This design was run with a modified .lib file in place of the original IHP SG13G2 PDK's. Gate delays, capacitances and power were changed (see the excerpt below), so these are not the results of the original IHP SG13G2. The PDK's .lef, .gds and wire RC files are unchanged.

**config.mk**
```make
export PLATFORM = ihp-sg13g2
export DESIGN_NAME = inst_encoder
export DESIGN_NICKNAME = d
export VERILOG_FILES = /design/src/rtl/inst_encoder_pkg.sv /design/src/rtl/inst_encoder_imm_packer.sv /design/src/rtl/inst_encoder.sv
export SDC_FILE = /design/constraint.sdc
export NUM_CORES = 1
export LEC_CHECK = 0
export BUFFER_PORTS_ARGS = -buffer_cell sg13g2_buf_2
export CAP_MARGIN = 25
export CORE_AREA = 24 24 233 236
export DETAILED_ROUTE_END_ITERATION = 7
export DIE_AREA = 0 0 257 260
export LIB_FILES = /design/modified/sg13g2_stdcell_typ_1p20V_25C.lib
export SETUP_SLACK_MARGIN = 0.3
export SYNTH_ARGS = -nofsm -noshare
export SYNTH_HDL_FRONTEND = slang
export SYNTH_SLANG_ARGS = --single-unit
```
**constraint.sdc**
```tcl
create_clock -name clk -period 2.2 [get_ports clk]
set_clock_uncertainty 0.2 [all_clocks]
set_input_delay 0.66 -clock clk [delete_from_list [all_inputs] [get_ports clk]]
set_output_delay 0.66 -clock clk [all_outputs]
set_load 0.05 [all_outputs]
```
**src/rtl/inst_encoder_pkg.sv**
```systemverilog
// inst_encoder_pkg: immediate type codes, legal immediate ranges, NOP constant and request layout.
package inst_encoder_pkg;
  typedef enum logic [2:0] {
    RTYPE = 3'd0,
    ITYPE = 3'd1,
    STYPE = 3'd2,
    BTYPE = 3'd3,
    UTYPE = 3'd4,
    JTYPE = 3'd5
  } imm_type_e;
  localparam logic [31:0] NOP = 32'h00000013;
  localparam int IMM12_MIN = -2048;
  localparam int IMM12_MAX = 2047;
  localparam int IMMB_MIN = -4096;
  localparam int IMMB_MAX = 4094;
  localparam int IMMJ_MIN = -1048576;
  localparam int IMMJ_MAX = 1048574;
  typedef struct packed {
    logic [2:0] typ;
    logic [31:0] imm;
    logic [6:0] opcode;
    logic [4:0] rd;
    logic [4:0] rs1;
    logic [4:0] rs2;
    logic [2:0] funct3;
    logic [6:0] funct7;
  } req_t;
  function automatic logic in_range(input logic signed [31:0] v, input int lo, input int hi);
    return v >= lo && v <= hi;
  endfunction
endpackage

```
**src/rtl/inst_encoder_imm_packer.sv**
```systemverilog
// imm_packer: packs instruction fields by immediate type and flags range, alignment and type errors.
module imm_packer
  import inst_encoder_pkg::*;
(
  input  req_t        req,
  output logic [31:0] instr,
  output logic        err
);
  logic [31:0] i;
  logic [31:0] word;
  logic bad;
  assign i = req.imm;
  always_comb begin
    word = 32'h0;
    bad = 1'b0;
    case (req.typ)
      RTYPE: word = {req.funct7, req.rs2, req.rs1, req.funct3, req.rd, req.opcode};
      ITYPE: begin
        word = {i[11:0], req.rs1, req.funct3, req.rd, req.opcode};
        bad = !in_range(i, IMM12_MIN, IMM12_MAX);
      end
      STYPE: begin
        word = {i[11:5], req.rs2, req.rs1, req.funct3, i[4:0], req.opcode};
        bad = !in_range(i, IMM12_MIN, IMM12_MAX);
      end
      BTYPE: begin
        word = {i[12], i[10:5], req.rs2, req.rs1, req.funct3, i[4:1], i[11], req.opcode};
        bad = !in_range(i, IMMB_MIN, IMMB_MAX) || i[0];
      end
      UTYPE: begin
        word = {i[31:12], req.rd, req.opcode};
        bad = |i[11:0];
      end
      JTYPE: begin
        word = {i[20], i[10:1], i[11], i[19:12], req.rd, req.opcode};
        bad = !in_range(i, IMMJ_MIN, IMMJ_MAX) || i[0];
      end
      default: bad = 1'b1;
    endcase
  end
  assign instr = bad ? NOP : word;
  assign err = bad;
endmodule

```
**src/rtl/inst_encoder.sv**
```systemverilog
// inst_encoder: two-stage valid/ready instruction encoder with saturating emit and error counters.
module inst_encoder
  import inst_encoder_pkg::*;
(
  input  logic        clk,
  input  logic        rst_n,
  input  logic        in_valid,
  output logic        in_ready,
  input  logic [2:0]  in_type,
  input  logic [31:0] in_imm,
  input  logic [6:0]  in_opcode,
  input  logic [4:0]  in_rd,
  input  logic [4:0]  in_rs1,
  input  logic [4:0]  in_rs2,
  input  logic [2:0]  in_funct3,
  input  logic [6:0]  in_funct7,
  output logic        out_valid,
  input  logic        out_ready,
  output logic [31:0] out_instr,
  output logic        out_err,
  output logic [15:0] enc_cnt,
  output logic [7:0]  err_cnt
);
  req_t s0;
  logic s0_v;
  logic rdy;
  logic s1_free;
  logic [31:0] enc;
  logic enc_err;
  assign s1_free = !out_valid || out_ready;
  // rdy holds in_ready low through reset and rises on the first clock after release
  assign in_ready = rdy && (!s0_v || s1_free);
  imm_packer u_pack (.req(s0), .instr(enc), .err(enc_err));
  always_ff @(posedge clk or negedge rst_n) begin
    if (!rst_n) begin
      rdy <= 1'b0;
      s0_v <= 1'b0;
      s0 <= '0;
      out_valid <= 1'b0;
      out_instr <= 32'h0;
      out_err <= 1'b0;
      enc_cnt <= 16'h0;
      err_cnt <= 8'h0;
    end else begin
      rdy <= 1'b1;
      if (in_ready) begin
        s0_v <= in_valid;
        s0 <= {in_type, in_imm, in_opcode, in_rd, in_rs1, in_rs2, in_funct3, in_funct7};
      end
      if (s1_free) begin
        out_valid <= s0_v;
        if (s0_v) begin
          out_instr <= enc;
          out_err <= enc_err;
        end
      end
      if (out_valid && out_ready) begin
        if (!(&enc_cnt)) enc_cnt <= enc_cnt + 16'd1;
        if (out_err && !(&err_cnt)) err_cnt <= err_cnt + 8'd1;
      end
    end
  end
endmodule

```
**ihp-sg13g2_excerpts/config.mk**
```make
# Some lines of ihp-sg13g2/config.mk
# The design's config.mk overrides what is set with ?=.
export DONT_USE_CELLS += \
sg13g2_lgcp_1 \
sg13g2_sighold \
sg13g2_slgcp_1 \
sg13g2_dfrbp_2
export MIN_ROUTING_LAYER    ?= Metal2
export MAX_ROUTING_LAYER    ?= Metal5
```
**ihp-sg13g2_excerpts/tech.lef**
```lef
# Some lines of ihp-sg13g2/lef/sg13g2_tech.lef
LAYER Metal1
  TYPE ROUTING ;
  DIRECTION HORIZONTAL ;
  PITCH 0.42 ;
  WIDTH 0.16 ;
END Metal1
LAYER Metal2
  TYPE ROUTING ;
  DIRECTION VERTICAL ;
  PITCH 0.48 ;
  WIDTH 0.20 ;
END Metal2
LAYER Metal3
  TYPE ROUTING ;
  DIRECTION HORIZONTAL ;
  PITCH 0.42 ;
  WIDTH 0.20 ;
END Metal3
LAYER Metal4
  TYPE ROUTING ;
  DIRECTION VERTICAL ;
  PITCH 0.48 ;
  WIDTH 0.20 ;
END Metal4
LAYER Metal5
  TYPE ROUTING ;
  DIRECTION HORIZONTAL ;
  PITCH 0.42 ;
  WIDTH 0.20 ;
END Metal5
# Some lines of ihp-sg13g2/lef/sg13g2_stdcell.lef
SITE CoreSite
  CLASS CORE ;
  SIZE 0.48 BY 3.78 ;
END CoreSite
```
**ihp-sg13g2_excerpts/setRC.tcl**
```tcl
# Some lines of ihp-sg13g2/setRC.tcl
# kohm/um and pF/um, for estimates until the routed wires are extracted.
set_layer_rc -layer Metal2 -resistance 2.53519E-03 -capacitance 1.69121E-04
set_layer_rc -layer Metal3 -resistance 1.54329E-03 -capacitance 1.82832E-04
set_layer_rc -layer Metal4 -resistance 6.31424E-04 -capacitance 1.66454E-04
set_layer_rc -layer Metal5 -resistance 6.84051E-04 -capacitance 8.57431E-05
set_wire_rc -signal -resistance 2.07259E-03 -capacitance 1.73072E-04
set_wire_rc -clock -resistance 2.48603E-03 -capacitance 1.44812E-04
```
**ihp-sg13g2_excerpts/modified/cells.lib**
```liberty
/* Modified .lib (not the original IHP SG13G2 values) */
/* Excerpt of the modified library that the flow read. Cells: for some kinds of gate, the type with
   the most total area after synthesis of the first run. Some cells of the worst setup path after
   layout of the first run are included. Delay tables are given for some arcs of that path, cut to
   the rows and columns near its slews and loads. The other tables are samples, cut to their first
   index points. Other cells, attributes and tables are omitted. */
/* /design/modified/sg13g2_stdcell_typ_1p20V_25C.lib (modified) */
library (sg13g2_stdcell_typ_1p20V_25C) {
  delay_model : table_lookup;
  capacitive_load_unit (1,pf);
  leakage_power_unit : "1pW";
  time_unit : "1ns";
  voltage_unit : "1V";
  input_threshold_pct_fall : 50;
  input_threshold_pct_rise : 50;
  nom_voltage : 1.2;
  output_threshold_pct_fall : 50;
  output_threshold_pct_rise : 50;
  slew_lower_threshold_pct_fall : 20;
  slew_lower_threshold_pct_rise : 20;
  slew_upper_threshold_pct_fall : 80;
  slew_upper_threshold_pct_rise : 80;
  power_lut_template (POWER_7x7ds1) {
    variable_1 : input_transition_time;
    variable_2 : total_output_net_capacitance;
  }
  lu_table_template (TIMING_DELAY_7x7ds1) {
    variable_1 : input_net_transition;
    variable_2 : total_output_net_capacitance;
  }
  power_lut_template (passive_POWER_7x1ds1) {
    variable_1 : input_transition_time;
  }
  cell (sg13g2_a21o_1) {
    area : 12.7008;
    cell_leakage_power : 98.1435;
    pin (X) {
      direction : "output";
      function : "((A1*A2)+B1)";
      timing () {
        related_pin : "A1";
        timing_sense : positive_unate;
        timing_type : combinational;
        cell_rise (TIMING_DELAY_7x7ds1) {
          index_1 ("0.0186, 0.0966, 0.174");
          index_2 ("0.001, 0.0234");
          values ( \
            "0.0904609, 0.169635", \
            "0.13064, 0.209954", \
            "0.159115, 0.239687" \
          );
        }
      }
      internal_power () {
        related_pin : "B1";
        rise_power (POWER_7x7ds1) {
          index_1 ("0.0186, 0.0966");
          index_2 ("0.001, 0.0234, 0.039");
          values ( \
            "0.00331625, 0.00353705, 0.00353782", \
            "0.00312733, 0.00331473, 0.00338588" \
          );
        }
      }
    }
    pin (A1) {
      direction : "input";
      capacitance : 0.00263605;
    }
    pin (A2) {
      direction : "input";
      capacitance : 0.00272312;
    }
    pin (B1) {
      direction : "input";
      capacitance : 0.00255268;
    }
  }
  cell (sg13g2_and2_1) {
    area : 9.072;
    cell_leakage_power : 129.353;
    pin (X) {
      direction : "output";
      function : "(A*B)";
      timing () {
        related_pin : "A";
        timing_sense : positive_unate;
        timing_type : combinational;
        cell_rise (TIMING_DELAY_7x7ds1) {
          index_1 ("0.0186, 0.0966, 0.174");
          index_2 ("0.001, 0.0234");
          values ( \
            "0.101435, 0.206675", \
            "0.150685, 0.257415", \
            "0.183005, 0.290998" \
          );
        }
      }
    }
    pin (A) {
      direction : "input";
      capacitance : 0.00272054;
    }
    pin (B) {
      direction : "input";
      capacitance : 0.00271365;
    }
  }
  cell (sg13g2_buf_1) {
    area : 7.2576;
    cell_leakage_power : 82.7377;
    pin (X) {
      direction : "output";
      function : "A";
      timing () {
        related_pin : "A";
        timing_sense : positive_unate;
        timing_type : combinational;
        cell_fall (TIMING_DELAY_7x7ds1) {
          index_1 ("0.0186, 0.0966");
          index_2 ("0.001, 0.0234");
          values ( \
            "0.0490094, 0.100339", \
            "0.0794976, 0.132186" \
          );
        }
      }
    }
    pin (A) {
      direction : "input";
      capacitance : 0.00203705;
    }
  }
  cell (sg13g2_buf_16) {
    area : 45.36;
    pin (X) {
      direction : "output";
      function : "A";
      timing () {
        related_pin : "A";
        timing_sense : positive_unate;
        timing_type : combinational;
        cell_fall (TIMING_DELAY_7x7ds1) {
          index_1 ("0.0186, 0.0966");
          index_2 ("0.001, 0.3744");
          values ( \
            "0.0587043, 0.120491", \
            "0.093146, 0.156136" \
          );
        }
      }
    }
    pin (A) {
      direction : "input";
      capacitance : 0.0153449;
    }
  }
  cell (sg13g2_buf_2) {
    area : 9.072;
    pin (X) {
      direction : "output";
      function : "A";
      timing () {
        related_pin : "A";
        timing_sense : positive_unate;
        timing_type : combinational;
        cell_rise (TIMING_DELAY_7x7ds1) {
          index_1 ("0.0966, 0.174, 0.3294");
          index_2 ("0.001, 0.0468, 0.078");
          values ( \
            "0.0869628, 0.153192, 0.193849", \
            "0.109492, 0.177099, 0.217818", \
            "0.142097, 0.213637, 0.253693" \
          );
        }
      }
    }
    pin (A) {
      direction : "input";
      capacitance : 0.00235733;
    }
  }
  cell (sg13g2_buf_8) {
    area : 23.5872;
    pin (X) {
      direction : "output";
      function : "A";
      timing () {
        related_pin : "A";
        timing_sense : positive_unate;
        timing_type : combinational;
        cell_fall (TIMING_DELAY_7x7ds1) {
          index_1 ("0.0186, 0.0966");
          index_2 ("0.001, 0.1872");
          values ( \
            "0.0586279, 0.119583", \
            "0.0931841, 0.155264" \
          );
        }
      }
    }
    pin (A) {
      direction : "input";
      capacitance : 0.0077092;
    }
  }
  cell (sg13g2_dfrbpq_1) {
    area : 48.9888;
    cell_leakage_power : 408.413;
    pin (Q) {
      direction : "output";
      function : "IQ";
      timing () {
        related_pin : "CLK";
        timing_sense : non_unate;
        timing_type : rising_edge;
        cell_rise (TIMING_DELAY_7x7ds1) {
          index_1 ("0.0186, 0.0966");
          index_2 ("0.001, 0.0234");
          values ( \
            "0.179759, 0.254789", \
            "0.222965, 0.298657" \
          );
        }
      }
    }
    pin (CLK) {
      direction : "input";
      capacitance : 0.0034344;
      internal_power () {
        rise_power (passive_POWER_7x1ds1) {
          index_1 ("0.0186, 0.0966, 0.174");
          values ( \
            "0.00972118, 0.00938124, 0.00940447" \
          );
        }
      }
    }
    pin (D) {
      direction : "input";
      capacitance : 0.00176033;
    }
    pin (RESET_B) {
      direction : "input";
      capacitance : 0.00630746;
    }
    ff (IQ,IQN) {
      clear : "RESET_B'";
      clocked_on : "CLK";
      next_state : "D";
    }
  }
  cell (sg13g2_inv_1) {
    area : 5.4432;
    cell_leakage_power : 43.4722;
    pin (Y) {
      direction : "output";
      function : "!(A)";
    }
    pin (A) {
      direction : "input";
      capacitance : 0.00301082;
    }
  }
  cell (sg13g2_inv_4) {
    area : 10.8864;
    pin (Y) {
      direction : "output";
      function : "!(A)";
      timing () {
        related_pin : "A";
        timing_sense : negative_unate;
        timing_type : combinational;
        cell_fall (TIMING_DELAY_7x7ds1) {
          index_1 ("0.0186, 0.0966");
          index_2 ("0.001, 0.0936");
          values ( \
            "0.0268366, 0.118989", \
            "0.0527675, 0.194167" \
          );
        }
      }
    }
    pin (A) {
      direction : "input";
      capacitance : 0.0117822;
    }
  }
  cell (sg13g2_mux2_1) {
    area : 18.144;
    cell_leakage_power : 258.656;
    pin (X) {
      direction : "output";
      function : "(!S*A0)+(S*A1)";
      timing () {
        related_pin : "A0";
        timing_sense : positive_unate;
        timing_type : combinational;
        cell_rise (TIMING_DELAY_7x7ds1) {
          index_1 ("0.0186, 0.0966");
          index_2 ("0.001, 0.0234");
          values ( \
            "0.109645, 0.207655", \
            "0.158932, 0.257404" \
          );
        }
      }
      internal_power () {
        related_pin : "S";
        rise_power (POWER_7x7ds1) {
          index_1 ("0.0186, 0.0966");
          index_2 ("0.001, 0.0234");
          values ( \
            "0.00662604, 0.00690388", \
            "0.00655936, 0.00682311" \
          );
        }
      }
    }
    pin (A0) {
      direction : "input";
      capacitance : 0.00350349;
    }
    pin (A1) {
      direction : "input";
      capacitance : 0.00363461;
    }
    pin (S) {
      direction : "input";
      capacitance : 0.00636339;
    }
  }
  cell (sg13g2_nand2_1) {
    area : 7.2576;
    cell_leakage_power : 60.9342;
    pin (Y) {
      direction : "output";
      function : "!(A*B)";
    }
    pin (A) {
      direction : "input";
      capacitance : 0.00279935;
    }
    pin (B) {
      direction : "input";
      capacitance : 0.00288878;
    }
  }
  cell (sg13g2_nand2b_2) {
    area : 14.5152;
    pin (Y) {
      direction : "output";
      function : "!(!A_N*B)";
      timing () {
        related_pin : "A_N";
        timing_sense : positive_unate;
        timing_type : combinational;
        cell_fall (TIMING_DELAY_7x7ds1) {
          index_1 ("0.0186, 0.0966");
          index_2 ("0.001, 0.0468, 0.078");
          values ( \
            "0.102741, 0.229644, 0.311068", \
            "0.149312, 0.27649, 0.358019" \
          );
        }
      }
    }
    pin (A_N) {
      direction : "input";
      capacitance : 0.00213369;
    }
    pin (B) {
      direction : "input";
      capacitance : 0.00544719;
    }
  }
  cell (sg13g2_nor3_1) {
    area : 9.072;
    cell_leakage_power : 67.5097;
    pin (Y) {
      direction : "output";
      function : "!(A+B+C)";
      timing () {
        related_pin : "A";
        timing_sense : negative_unate;
        timing_type : combinational;
        cell_rise (TIMING_DELAY_7x7ds1) {
          index_1 ("0.0186, 0.0966, 0.174");
          index_2 ("0.001, 0.0234");
          values ( \
            "0.0806049, 0.289382", \
            "0.107457, 0.318133", \
            "0.123765, 0.340917" \
          );
        }
      }
    }
    pin (A) {
      direction : "input";
      capacitance : 0.00313142;
    }
    pin (B) {
      direction : "input";
      capacitance : 0.00314315;
    }
    pin (C) {
      direction : "input";
      capacitance : 0.00301471;
    }
  }
  cell (sg13g2_o21ai_1) {
    area : 9.072;
    cell_leakage_power : 83.5824;
    pin (Y) {
      direction : "output";
      function : "!((A1+A2)*B1)";
      timing () {
        related_pin : "A2";
        timing_sense : negative_unate;
        timing_type : combinational;
        cell_rise (TIMING_DELAY_7x7ds1) {
          index_1 ("0.0186, 0.0966");
          index_2 ("0.001, 0.0234");
          values ( \
            "0.0690109, 0.25531", \
            "0.103719, 0.297351" \
          );
        }
      }
    }
    pin (A1) {
      direction : "input";
      capacitance : 0.00333783;
    }
    pin (A2) {
      direction : "input";
      capacitance : 0.00330719;
    }
    pin (B1) {
      direction : "input";
      capacitance : 0.00317753;
    }
  }
  cell (sg13g2_or2_1) {
    area : 9.072;
    cell_leakage_power : 94.2139;
    pin (X) {
      direction : "output";
      function : "(A+B)";
      timing () {
        related_pin : "A";
        timing_sense : positive_unate;
        timing_type : combinational;
        cell_rise (TIMING_DELAY_7x7ds1) {
          index_1 ("0.0186, 0.0966");
          index_2 ("0.001, 0.0234, 0.039");
          values ( \
            "0.0901867, 0.195746, 0.265238", \
            "0.149649, 0.256045, 0.325622" \
          );
        }
      }
    }
    pin (A) {
      direction : "input";
      capacitance : 0.00229594;
    }
    pin (B) {
      direction : "input";
      capacitance : 0.00213632;
    }
  }
  cell (sg13g2_tiehi) {
    area : 7.2576;
    cell_leakage_power : 59.2274;
    pin (L_HI) {
      direction : "output";
      function : "1";
    }
  }
  cell (sg13g2_xnor2_1) {
    area : 14.5152;
    cell_leakage_power : 165.552;
    pin (Y) {
      direction : "output";
      function : "!(A^B)";
      timing () {
        related_pin : "A";
        timing_sense : non_unate;
        timing_type : combinational;
        cell_rise (TIMING_DELAY_7x7ds1) {
          index_1 ("0.0186, 0.0966");
          index_2 ("0.001, 0.0234, 0.039");
          values ( \
            "0.069083, 0.236747, 0.350961", \
            "0.104061, 0.2776, 0.392276" \
          );
        }
      }
    }
    pin (A) {
      direction : "input";
      capacitance : 0.00556557;
    }
    pin (B) {
      direction : "input";
      capacitance : 0.00503743;
    }
  }
}
```
# results with the modified .lib
Yosys cells after proc, flatten, opt, wreduce, memory -nomap -nowiden:

Cells that the tools add are included.
Widths: inputs -> output; s select.

* add/subtract/negate cells: 2
* order comparisons: 6
* equal/unequal tests: 5
* mux-type cells: 3
* bitwise logic cells: 1
* reductions and logical operators: 24

Operator list (count)
* $pmux 32 s6: 1
* $ge 32x12->1 const B: 1
* $ge 32x13->1 const B: 1
* $ge 32x21->1 const B: 1
* $le 32x12->1 const B: 1
* $le 32x13->1 const B: 1
* $le 32x21->1 const B: 1
* $mux 32: 1
* $add 16x1->16 const B: 1
* $reduce_and 16->1: 1
* $reduce_or 12->1: 1
* $add 8x1->8 const B: 1
* $reduce_and 8->1: 1
* $eq 3x2->1 const B: 2
* $eq 3x3->1 const B: 2
* $logic_and 1x1->1: 6
* $logic_not 1->1: 6
* $reduce_and 2->1: 3
* $pmux 1 s5: 1
* $logic_or 1x1->1: 4
* $eq 3x1->1 const B: 1
* $logic_not 3->1: 1
* $reduce_or 2->1: 1
* $not 1->1: 1

* flip-flop bits (word level): 127
* input port bits: 71
* output and inout port bits: 59
* logic and storage cells: 56

Logic depth before layout (Yosys ltp):

Gate-level depths: netlist of the first run.

* word-level depth: 6
* gate-level depth with buffers: 9
* depth with buffers taken out: 5

Hierarchy:

From an unflattened synthesis of the first run, not the netlist that was laid out.

* cell total of the unflattened synthesis: 496
* area, all modules: 10852.6 sq um

Modules (own cells, without submodules)
* inst_encoder: instances 1, cells an instance 335, area an instance 9064.7 sq um, sequential area each 6221.6 sq um
* imm_packer: instances 1, cells an instance 161, area an instance 1787.9 sq um, sequential area each 0.0 sq um

Least setup slack after synthesis of the first run:

No wires, ideal clock.

* path type: input -> output
* start point: input port out_ready
* end point: output port in_ready
* arrival: 1.409 ns
* data required time: 1.340 ns
* path slack: -0.069 ns
* stages: 5
* buffers on the path: 2
* path through: nand2b_1 > o21ai_1 > buf_1 > inv_1 > buf_1

* longest elaborated chain between the ends: 3

RTL lines
* start: declaration: line inst_encoder.sv:18 `input logic out_ready,`
* $logic_or 1x1->1: line inst_encoder.sv:30 `assign s1_free = !out_valid || out_ready;`
* $logic_or 1x1->1: line inst_encoder.sv:32 `assign in_ready = rdy && (!s0_v || s1_free);`
* $logic_and 1x1->1: line inst_encoder.sv:32
* end: declaration: line inst_encoder.sv:8 `output logic in_ready,`

Every way passes these cells.

Final worst setup path of the first run:

Same ends and word-level chain as after synthesis.

Use of the excerpt's cells after synthesis of the first run:

Cells by type
* dfrbpq_1: count 127, area 6221.6 sq um
* mux2_1: count 66, area 1197.5 sq um
* a21o_1: count 33, area 419.1 sq um
* and2_1: count 42, area 381.0 sq um
* nor3_1: count 29, area 263.1 sq um
* buf_1: count 35, area 254.0 sq um
* nand2_1: count 33, area 239.5 sq um
* xnor2_1: count 13, area 188.7 sq um
* or2_1: count 15, area 136.1 sq um
* o21ai_1: count 13, area 117.9 sq um
* inv_1: count 19, area 103.4 sq um
* tiehi: count 1, area 7.3 sq um
* types not in the excerpt (15): count 115, area 1238.1 sq um
* total: count 541, area 10767.4 sq um

Worst setup path after layout of the first run, arc by arc:

Extracted parasitics: loads include the wires, and delays are computed at the effective capacitance, not at the whole load.

* path type: input -> output
* input arrival: 0.6600 ns

Arc by arc
* buf_16: timing arc A->X, edge in and out fall->fall, input wire delay 0.0003 ns, input transition 0.0006 ns, output load 0.0067 pF, arc delay 0.0517 ns, arrival at the output 0.7120 ns
* nand2b_2: timing arc A_N->Y, edge in and out fall->fall, input wire delay 0.0001 ns, input transition 0.0155 ns, output load 0.0122 pF, arc delay 0.1319 ns, arrival at the output 0.8439 ns
* buf_1: timing arc A->X, edge in and out fall->fall, input wire delay 0.0002 ns, input transition 0.0734 ns, output load 0.0046 pF, arc delay 0.0788 ns, arrival at the output 0.9229 ns
* o21ai_1: timing arc A2->Y, edge in and out fall->rise, input wire delay 0.0000 ns, input transition 0.0239 ns, output load 0.0056 pF, arc delay 0.1094 ns, arrival at the output 1.0323 ns
* buf_2: timing arc A->X, edge in and out rise->rise, input wire delay 0.0001 ns, input transition 0.1098 ns, output load 0.0185 pF, arc delay 0.1161 ns, arrival at the output 1.1485 ns
* inv_4: timing arc A->Y, edge in and out rise->fall, input wire delay 0.0001 ns, input transition 0.0467 ns, output load 0.0259 pF, arc delay 0.0654 ns, arrival at the output 1.2140 ns
* buf_8: timing arc A->X, edge in and out fall->fall, input wire delay 0.0007 ns, input transition 0.0490 ns, output load 0.0528 pF, arc delay 0.0888 ns, arrival at the output 1.3036 ns

* arrival: 1.3043 ns
* data required time: 1.3400 ns
* path slack: 0.0357 ns

# results with the modified .lib
==> results by group, run 1 <==
Run status
  – Status: finished with violations
  – Violations in the final reports: max-fanout violations

STA
  – Period utilization: 0.984
  – Rel. slew slack: 0.857
  – Final number of setup-violating endpoints: 0
  – Slew Limit Fails: 0
  – Unrepaired setup endpoints after global routing: yes
  – Final hold violations: 0
  – Minimum clock period: 2.16 ns
  – Peak Freq: 462 MHz
  – Worst slew pin tran: roughly 0.36 ns
  – WHS: approximately 0.15 ns
  – Max-fanout violation count: 1

Final layout
  – Share of layout cells above drive strength 1: 0.312
  – Area added between synthesis and finish: 36.3%
  – NumNets Final: 862
  – Antenna cells: 0

Routing
  – Vias per cell: 5.98
  – Metal4 WL: 436 um
  – WL/cell: roughly 33 um
  – Total Wirelength: 26500 um
  – Post-route ant nets: 0
  – DR iter-0 viols: 228
  – DRC: 0
  – Routed length on Metal3: 12600 um
  – Drt first pass iters: 4
  – Metal2 Wirelength: between 10000 and 15000 um
  – Top layer in use: Metal5
  – Total number of vias: 4735

Yosys
  – Seq cells post-synth: 127
  – Synth area leader: dfrbpq_1
  – Netlist Area Pre-Place: 10800 um^2
  – Ys Warns: 1
  – Post-synth top flop: dfrbpq_1
  – Top cell type's share of synthesized area: 0.578
  – Synthesized Nets: 612
  – Largest cells by area after synthesis: dfrbpq_1 (58%), mux2_1 (11%), a21o_1 (3.9%)
  – Netlist cell types: 27
  – Syn Area/Cell: around 20 um^2
  – Synth Instances: 541
  – Register area share after synthesis: 0.578

Power
  – Cell Pwr Density: 483 nW/um^2
  – Pleak: ~1900 nW
  – Max IR drop VDD: 4.84 mV
  – Total power: 0.00709 W

Critical path
  – CP Launch Type: input pin
  – Crit-path cells: buf_16 > nand2b_2 > buf_1 > o21ai_1 > buf_2 > inv_4 > buf_8
  – Top Family by Delay on Critical Path: buffers and inverters
  – Max incr delay on CP: ~0.13 ns
  – WP data arrival: 1.30 ns
  – Worst-path maximum fanout: 2
  – Crit path capture type: output pin
  – Worst path slowest cell: nand2b_2
  – Critical path buffers and inverters: 5
  – Required time of the critical path: roughly 1.3 ns
  – WS Path Type: input pin to output pin

Global route
  – Vias in the first global route: 5095
  – Antenna violations before repair: 0
  – Overall Global Routing Usage: 0.0523
  – Largest net degree at the start of global routing: 17
  – Total grt overflow: 0
  – First-pass GRT wire length: 38600 um

Floorplanning
  – Core Area: 43400 um^2
  – DIE AREA: approximately 67000 um^2
  – Die X: 257 um
  – # Taps: 0
  – I/O pin count: 130
  – Starting Density: 0.248
  – Rows: 55
  – Die H: 260 um

Clock tree
  – Clk sink count: 127
  – CTS Root Cell: buf_8
  – Deepest clock path buffer count: 3
  – TritonCTS Buffers: 49
  – H-tree levels: 5
  – CTS tree: built
  – # hold bufs at CTS: 0
  – Clock Latency Late Sink: 0.33 ns
  – CTS clk-pin slew, worst paths: ~0.020 ns

Placed design
  – RD Place Congestion: around 0.55
  – Final HPWL DP: 20800 um
  – Buffers on Ports: 129

Job
  – # Max-Cap Violations: 0

Hold path
  – Hold WC Path Type: register to register
worst register-to-register path, stage by stage (launching register included):
cell and delay, ns:
dfrbpq_1 0.23, nand2b_2 0.07, buf_1 0.07, buf_1 0.06, buf_1 0.06, buf_1 0.06
buf_1 0.06, buf_1 0.05, buf_1 0.06, buf_1 0.06, buf_1 0.06, buf_2 0.07
nand2_2 0.06, a21o_1 0.16, buf_2 0.09, buf_8 0.08, buf_16 0.07, a221oi_1 0.10
a21o_1 0.16
power by group:
part | internal [W] | switching, W
Sequential | 0.00326 | 0.000250
Combinational | 0.000449 | 0.00100
Clock | 0.00124 | 0.000885
Total | 0.00495 | 0.00214
cells in the final DEF (no fill, tap or decap), drive strengths merged, types with 13 or more instances in the layout:
cell type,count
nor3,30
nand2,33
xnor2,13
buf,286
mux2,66
o21ai,13
dfrbpq,127
and2,42
a22oi,29
or2,15
a21oi,15
a21o,33
inv,19
routing by layer:
layer,vias up,global-route usage
Metal1,2533,-
Metal2,2132,0.121
Metal3,68,0.0904
Metal4,2,0
Metal5,-,0
per-stage QoR:
stage | area (um^2) | instances | TNS, ns | utilization | worst slack, ns
after CTS | 14400 | 787 | 0 | 0.332 | 0.0734
after floorplan | 10800 | 541 | 0 | - | 0.161
final | 14700 | 792 | 0 | 0.338 | 0.0357
after global routing | 14700 | 792 | -0.0241 | 0.338 | -0.0148
after detailed placement | 12300 | 713 | -1.80 | 0.284 | -0.0900
after global placement | 12300 | 713 | -1.67 | 0.284 | -0.0722
cell type report:
cell class | count | area [um^2]
tie cells | 1 | 7.26
repair buffers | 234 | 2410
flip-flops and latches | 127 | 6230
clock buffers | 52 | 1530
fillers | 2764 | 28700
multi-input cells | 359 | 4380
inverters | 19 | 109
Yosys cell counts, types with 3 or more instances:
master	n
o21ai_1	13
nand3_1	10
a22oi_1	29
xnor2_1	13
nor3_1	29
nor2b_1	5
or2_1	15
nand4_1	10
mux2_1	66
nor2_1	10
dfrbpq_1	127
nand2_1	33
buf_1	35
nand2b_1	3
xor2_1	3
inv_1	19
a21oi_1	14
a21o_1	33
and3_1	3
and2_1	42
nor4_1	8
a221oi_1	9
nand3b_1	5
and4_1	4
logic make-up after synthesis:
family / after synthesis / synth area share
AOI/OAI and AO/OA: 99 / 0.104
DFF: 127 / 0.578
xor gates and xnor gates: 16 / 0.0216
other: 1 / 0.000674
and+or+nand+nor: 178 / 0.151
muxes: 66 / 0.111
buffers and inverters: 54 / 0.0332
path summary, 6_finish.rpt:
path,startpoint,endpoint,slack [ns],depth (start not counted)
min,err_cnt[3],err_cnt[3],0.15,1
min reg2reg,err_cnt[3],err_cnt[3],0.15,1
max in group asynchronous,rst_n,out_instr[13],0.89,3
min in group asynchronous,rst_n,out_instr[26],0.40,1
max,out_ready,in_ready,0.04,7
max reg2reg,out_valid,out_instr[27],0.26,18
state kept, by name, summed over array words and instances, names as in the netlist:
signal	flops
err_cnt	8
s0	67
enc_cnt	16
rdy	1
out_valid	1
out_instr	32
s0_v	1
out_err	1
timing repair:
item	in CTS	in global routing
endpoints found under the hold margin	0	0
pin swaps	13	12
endpoints found under the setup margin	45	83
resized for setup	52	23
setup buffers	22	5
No activity file was read; power rests on OpenSTA's default activity.
==> run 2: changes to the inputs <==
--- a/config.mk
+++ b/config.mk
@@ -12,4 +12,5 @@
 export DIE_AREA = 0 0 257 260
 export LIB_FILES = /design/modified/sg13g2_stdcell_typ_1p20V_25C.lib
+export RECOVER_POWER = 25
 export SETUP_SLACK_MARGIN = 0.3
 export SYNTH_ARGS = -nofsm -noshare
==> constraint.sdc (replaced) <==
create_clock -name clk -period 2.2 [get_ports clk]
set_clock_uncertainty 0.2 [all_clocks]
set_input_delay 0.66 -clock clk [delete_from_list [all_inputs] [get_ports clk]]
set_output_delay 0.66 -clock clk [all_outputs]
set_load 0.1 [all_outputs]
# results with the modified .lib
==> run 2 against run 1 <==
  * The run still ends with max-fanout violations unresolved
  * Power increased by 6.4%
  * Worst hold slack got worse by 0.015 ns
  * Core utilization down 0.41 points
  * First-iteration DRC count rose by 6.1%
  * Via count decreased by 2.0%
  * Sequential share of layout area increased by 0.62 points
  * Design area is 1.2% lower
  * Clock power barely moved
  * Flip-flop and latch count is the same
  * Critical path type unchanged
  * Largest power group unchanged
==> results by group, run 2 (synthesis results as in run 1) <==
Run status
  – Status: finished with violations
  – Violations in the final reports: max-fanout violations

Clock tree
  – # hold bufs at CTS: 0
  – Clock Latency Late Sink: between 0.3 and 0.4 ns
  – CTS tree: built
  – Deepest clock path buffer count: 3
  – Clk sink count: 127
  – H-tree levels: 5
  – CTS clk-pin slew, worst paths: 0.02 ns
  – TritonCTS Buffers: 49
  – CTS Root Cell: buf_8

Final layout
  – NumNets Final: between 800 and 900
  – Share of layout cells above drive strength 1: 0.318
  – Top flop regs: s0 (67), out_instr (32), enc_cnt (16)
  – Max FFs per register: 67
  – Antenna cells: 0
  – Area added between synthesis and finish: 34.6%
  – Commonest non-fill, non-tap cells in the layout: buf_2 (139), dfrbpq_1 (115), buf_1 (71)
  – Biggest register: s0
  – Fin area: 14500 um^2
  – Leading cell type in the layout, fill and taps excluded: buf_2

Critical path
  – Crit-path cells: buf_16 > nand2b_2 > buf_1 > o21ai_1 > buf_8 > inv_8 > buf_16
  – Max incr delay on CP: 0.15 ns
  – Worst path slowest cell: o21ai_1
  – Worst-path maximum fanout: 2
  – Flop2flop setup slack: about 0.27 ns
  – WP data arrival: between 1 and 1.5 ns
  – Crit path capture type: output pin
  – CP Launch Type: input pin
  – Crit-path most repeated cell: buf_16
  – WS Path Type: input pin to output pin
  – Worst setup path startpoint: out_ready
  – Required time of the critical path: 1.34 ns
  – Critical path endpoint: in_ready
  – Worst r2r path cells: 7
  – Reg-to-reg critical path startpoint: s0[61]
  – Worst r2r dst: out_instr[29]

Placed design
  – RD Place Congestion: 0.555
  – Final HPWL DP: 20900 um
  – Placed inst area: 12300 um^2
  – Buffers on Ports: ~130

Routing
  – Vias per cell: 5.94
  – DRC: 0
  – DR iter-0 viols: 242
  – Drt first pass iters: 4
  – Total number of vias: 4642
  – Total Wirelength: 26100 um
  – WL/cell: 33.4 um
  – Post-route ant nets: 0

Power
  – Clock power share: 0.280
  – Cell Pwr Density: roughly 520 nW/um^2
  – Pleak: 1910 nW
  – Comb pwr share: 0.254
  – Sw Share: 0.346
  – Sequential power share: 0.466
  – Cell Int Power: between 0.004 and 0.005 W
  – Max IR drop VDD: between 2 and 3 mV
  – NetSw: 0.00261 W

Hold path
  – Hold WC Path Type: register to register

STA
  – Unrepaired setup endpoints after global routing: yes
  – Final hold violations: 0
  – Period utilization: 0.989
  – Worst slew pin tran: 0.370 ns
  – Final number of setup-violating endpoints: 0
  – Minimum clock period: 2.18 ns
  – Rel. slew slack: 0.852
  – Slew Limit Fails: 0
  – Peak Freq: 460 MHz
  – Max-fanout violation count: 1
  – WHS: 0.137 ns

Floorplanning
  – Rows: 55
  – Core Area: between 40000 and 50000 um^2
  – Die H: 260 um
  – # Taps: 0
  – Starting Density: 0.248
  – Die X: approximately 260 um
  – DIE AREA: 66800 um^2
  – I/O pin count: 130

Global route
  – First-pass GRT wire length: 38000 um
  – Vias in the first global route: between 5000 and 6000
  – Antenna violations before repair: 0
  – Total grt overflow: 0
  – Largest net degree at the start of global routing: 17
  – Overall Global Routing Usage: 0.0519

Job
  – # Max-Cap Violations: 0
[run 2: cell types whose count changed in the layout (fill, tap and decap cells not counted), sizes merged]
cell | before | now
buf | 286 | 276
[run 2: layout make-up]
cell class              count  area, um^2
tie cells                   1        7.26
clock buffers              51        1530
repair buffers            225        2230
flip-flops and latches    127        6240
inverters                  19         116
multi-input cells         359        4370
fillers                  2764       28900
[run 2: power by group through the flow]
stage	Combinational [W]	Sequential (W)	Clock (W)
after floorplan	0.000491	0.00440	0
after global placement	0.00182	0.00354	0
after detailed placement	0.00183	0.00354	0
after CTS	0.00191	0.00353	0.00214
after global routing	0.00203	0.00357	0.00225
final	0.00192	0.00352	0.00212
[run 2: layer usage]
| metal | wire (um) | GRT usage | up-vias |
|---|---|---|---|
| Metal5 | 0 | 0 | - |
| Metal4 | 467 | 0 | 0 |
| Metal3 | 12200 | 0.0871 | 73 |
| Metal2 | 13500 | 0.124 | 2051 |
| Metal1 | - | - | 2518 |
[run 2: worst min path at each step]
stage	slack, ns	cells past startpoint	to	start
5_1_grt	0.16	1	enc_cnt[3]	enc_cnt[3]
6_report	0.14	1	enc_cnt[3]	enc_cnt[3]
3_5_place_dp	0.13	1	enc_cnt[3]	enc_cnt[3]
4_1_cts	0.14	1	enc_cnt[3]	enc_cnt[3]
3_3_place_gp	0.13	1	enc_cnt[5]	enc_cnt[5]
2_1_floorplan	0.16	2	s0[27]	s0[27]
[run 2: repair_timing]
| action | in CTS | in global routing |
|---|---|---|
| pin swaps | 22 | 14 |
| setup buffers | 18 | 4 |
| resized for setup | 49 | 22 |
| endpoints found under the setup margin | 25 | 82 |
[run 2: critical path, delay by kind of cell]
kind	cells	cell delay, ns
AND/OR/NAND/NOR	1	0.12
buffers and inverters	5	0.38
AO/OA/AOI/OAI	1	0.15
[run 2: stage by stage]
step / setup WS [ns] / cells / util / setup TNS [ns] / total power [W]
after detailed placement: -0.0450 / 709 / 0.283 / -0.428 / 0.00537
after global routing: -0.0676 / 782 / 0.334 / -0.230 / 0.00785
after floorplan: 0.150 / 541 / - / 0 / 0.00489
final: 0.0244 / 782 / 0.334 / 0 / 0.00755
after CTS: 0.0511 / 778 / 0.330 / 0 / 0.00757
after global placement: -0.0173 / 709 / 0.283 / -0.110 / 0.00536
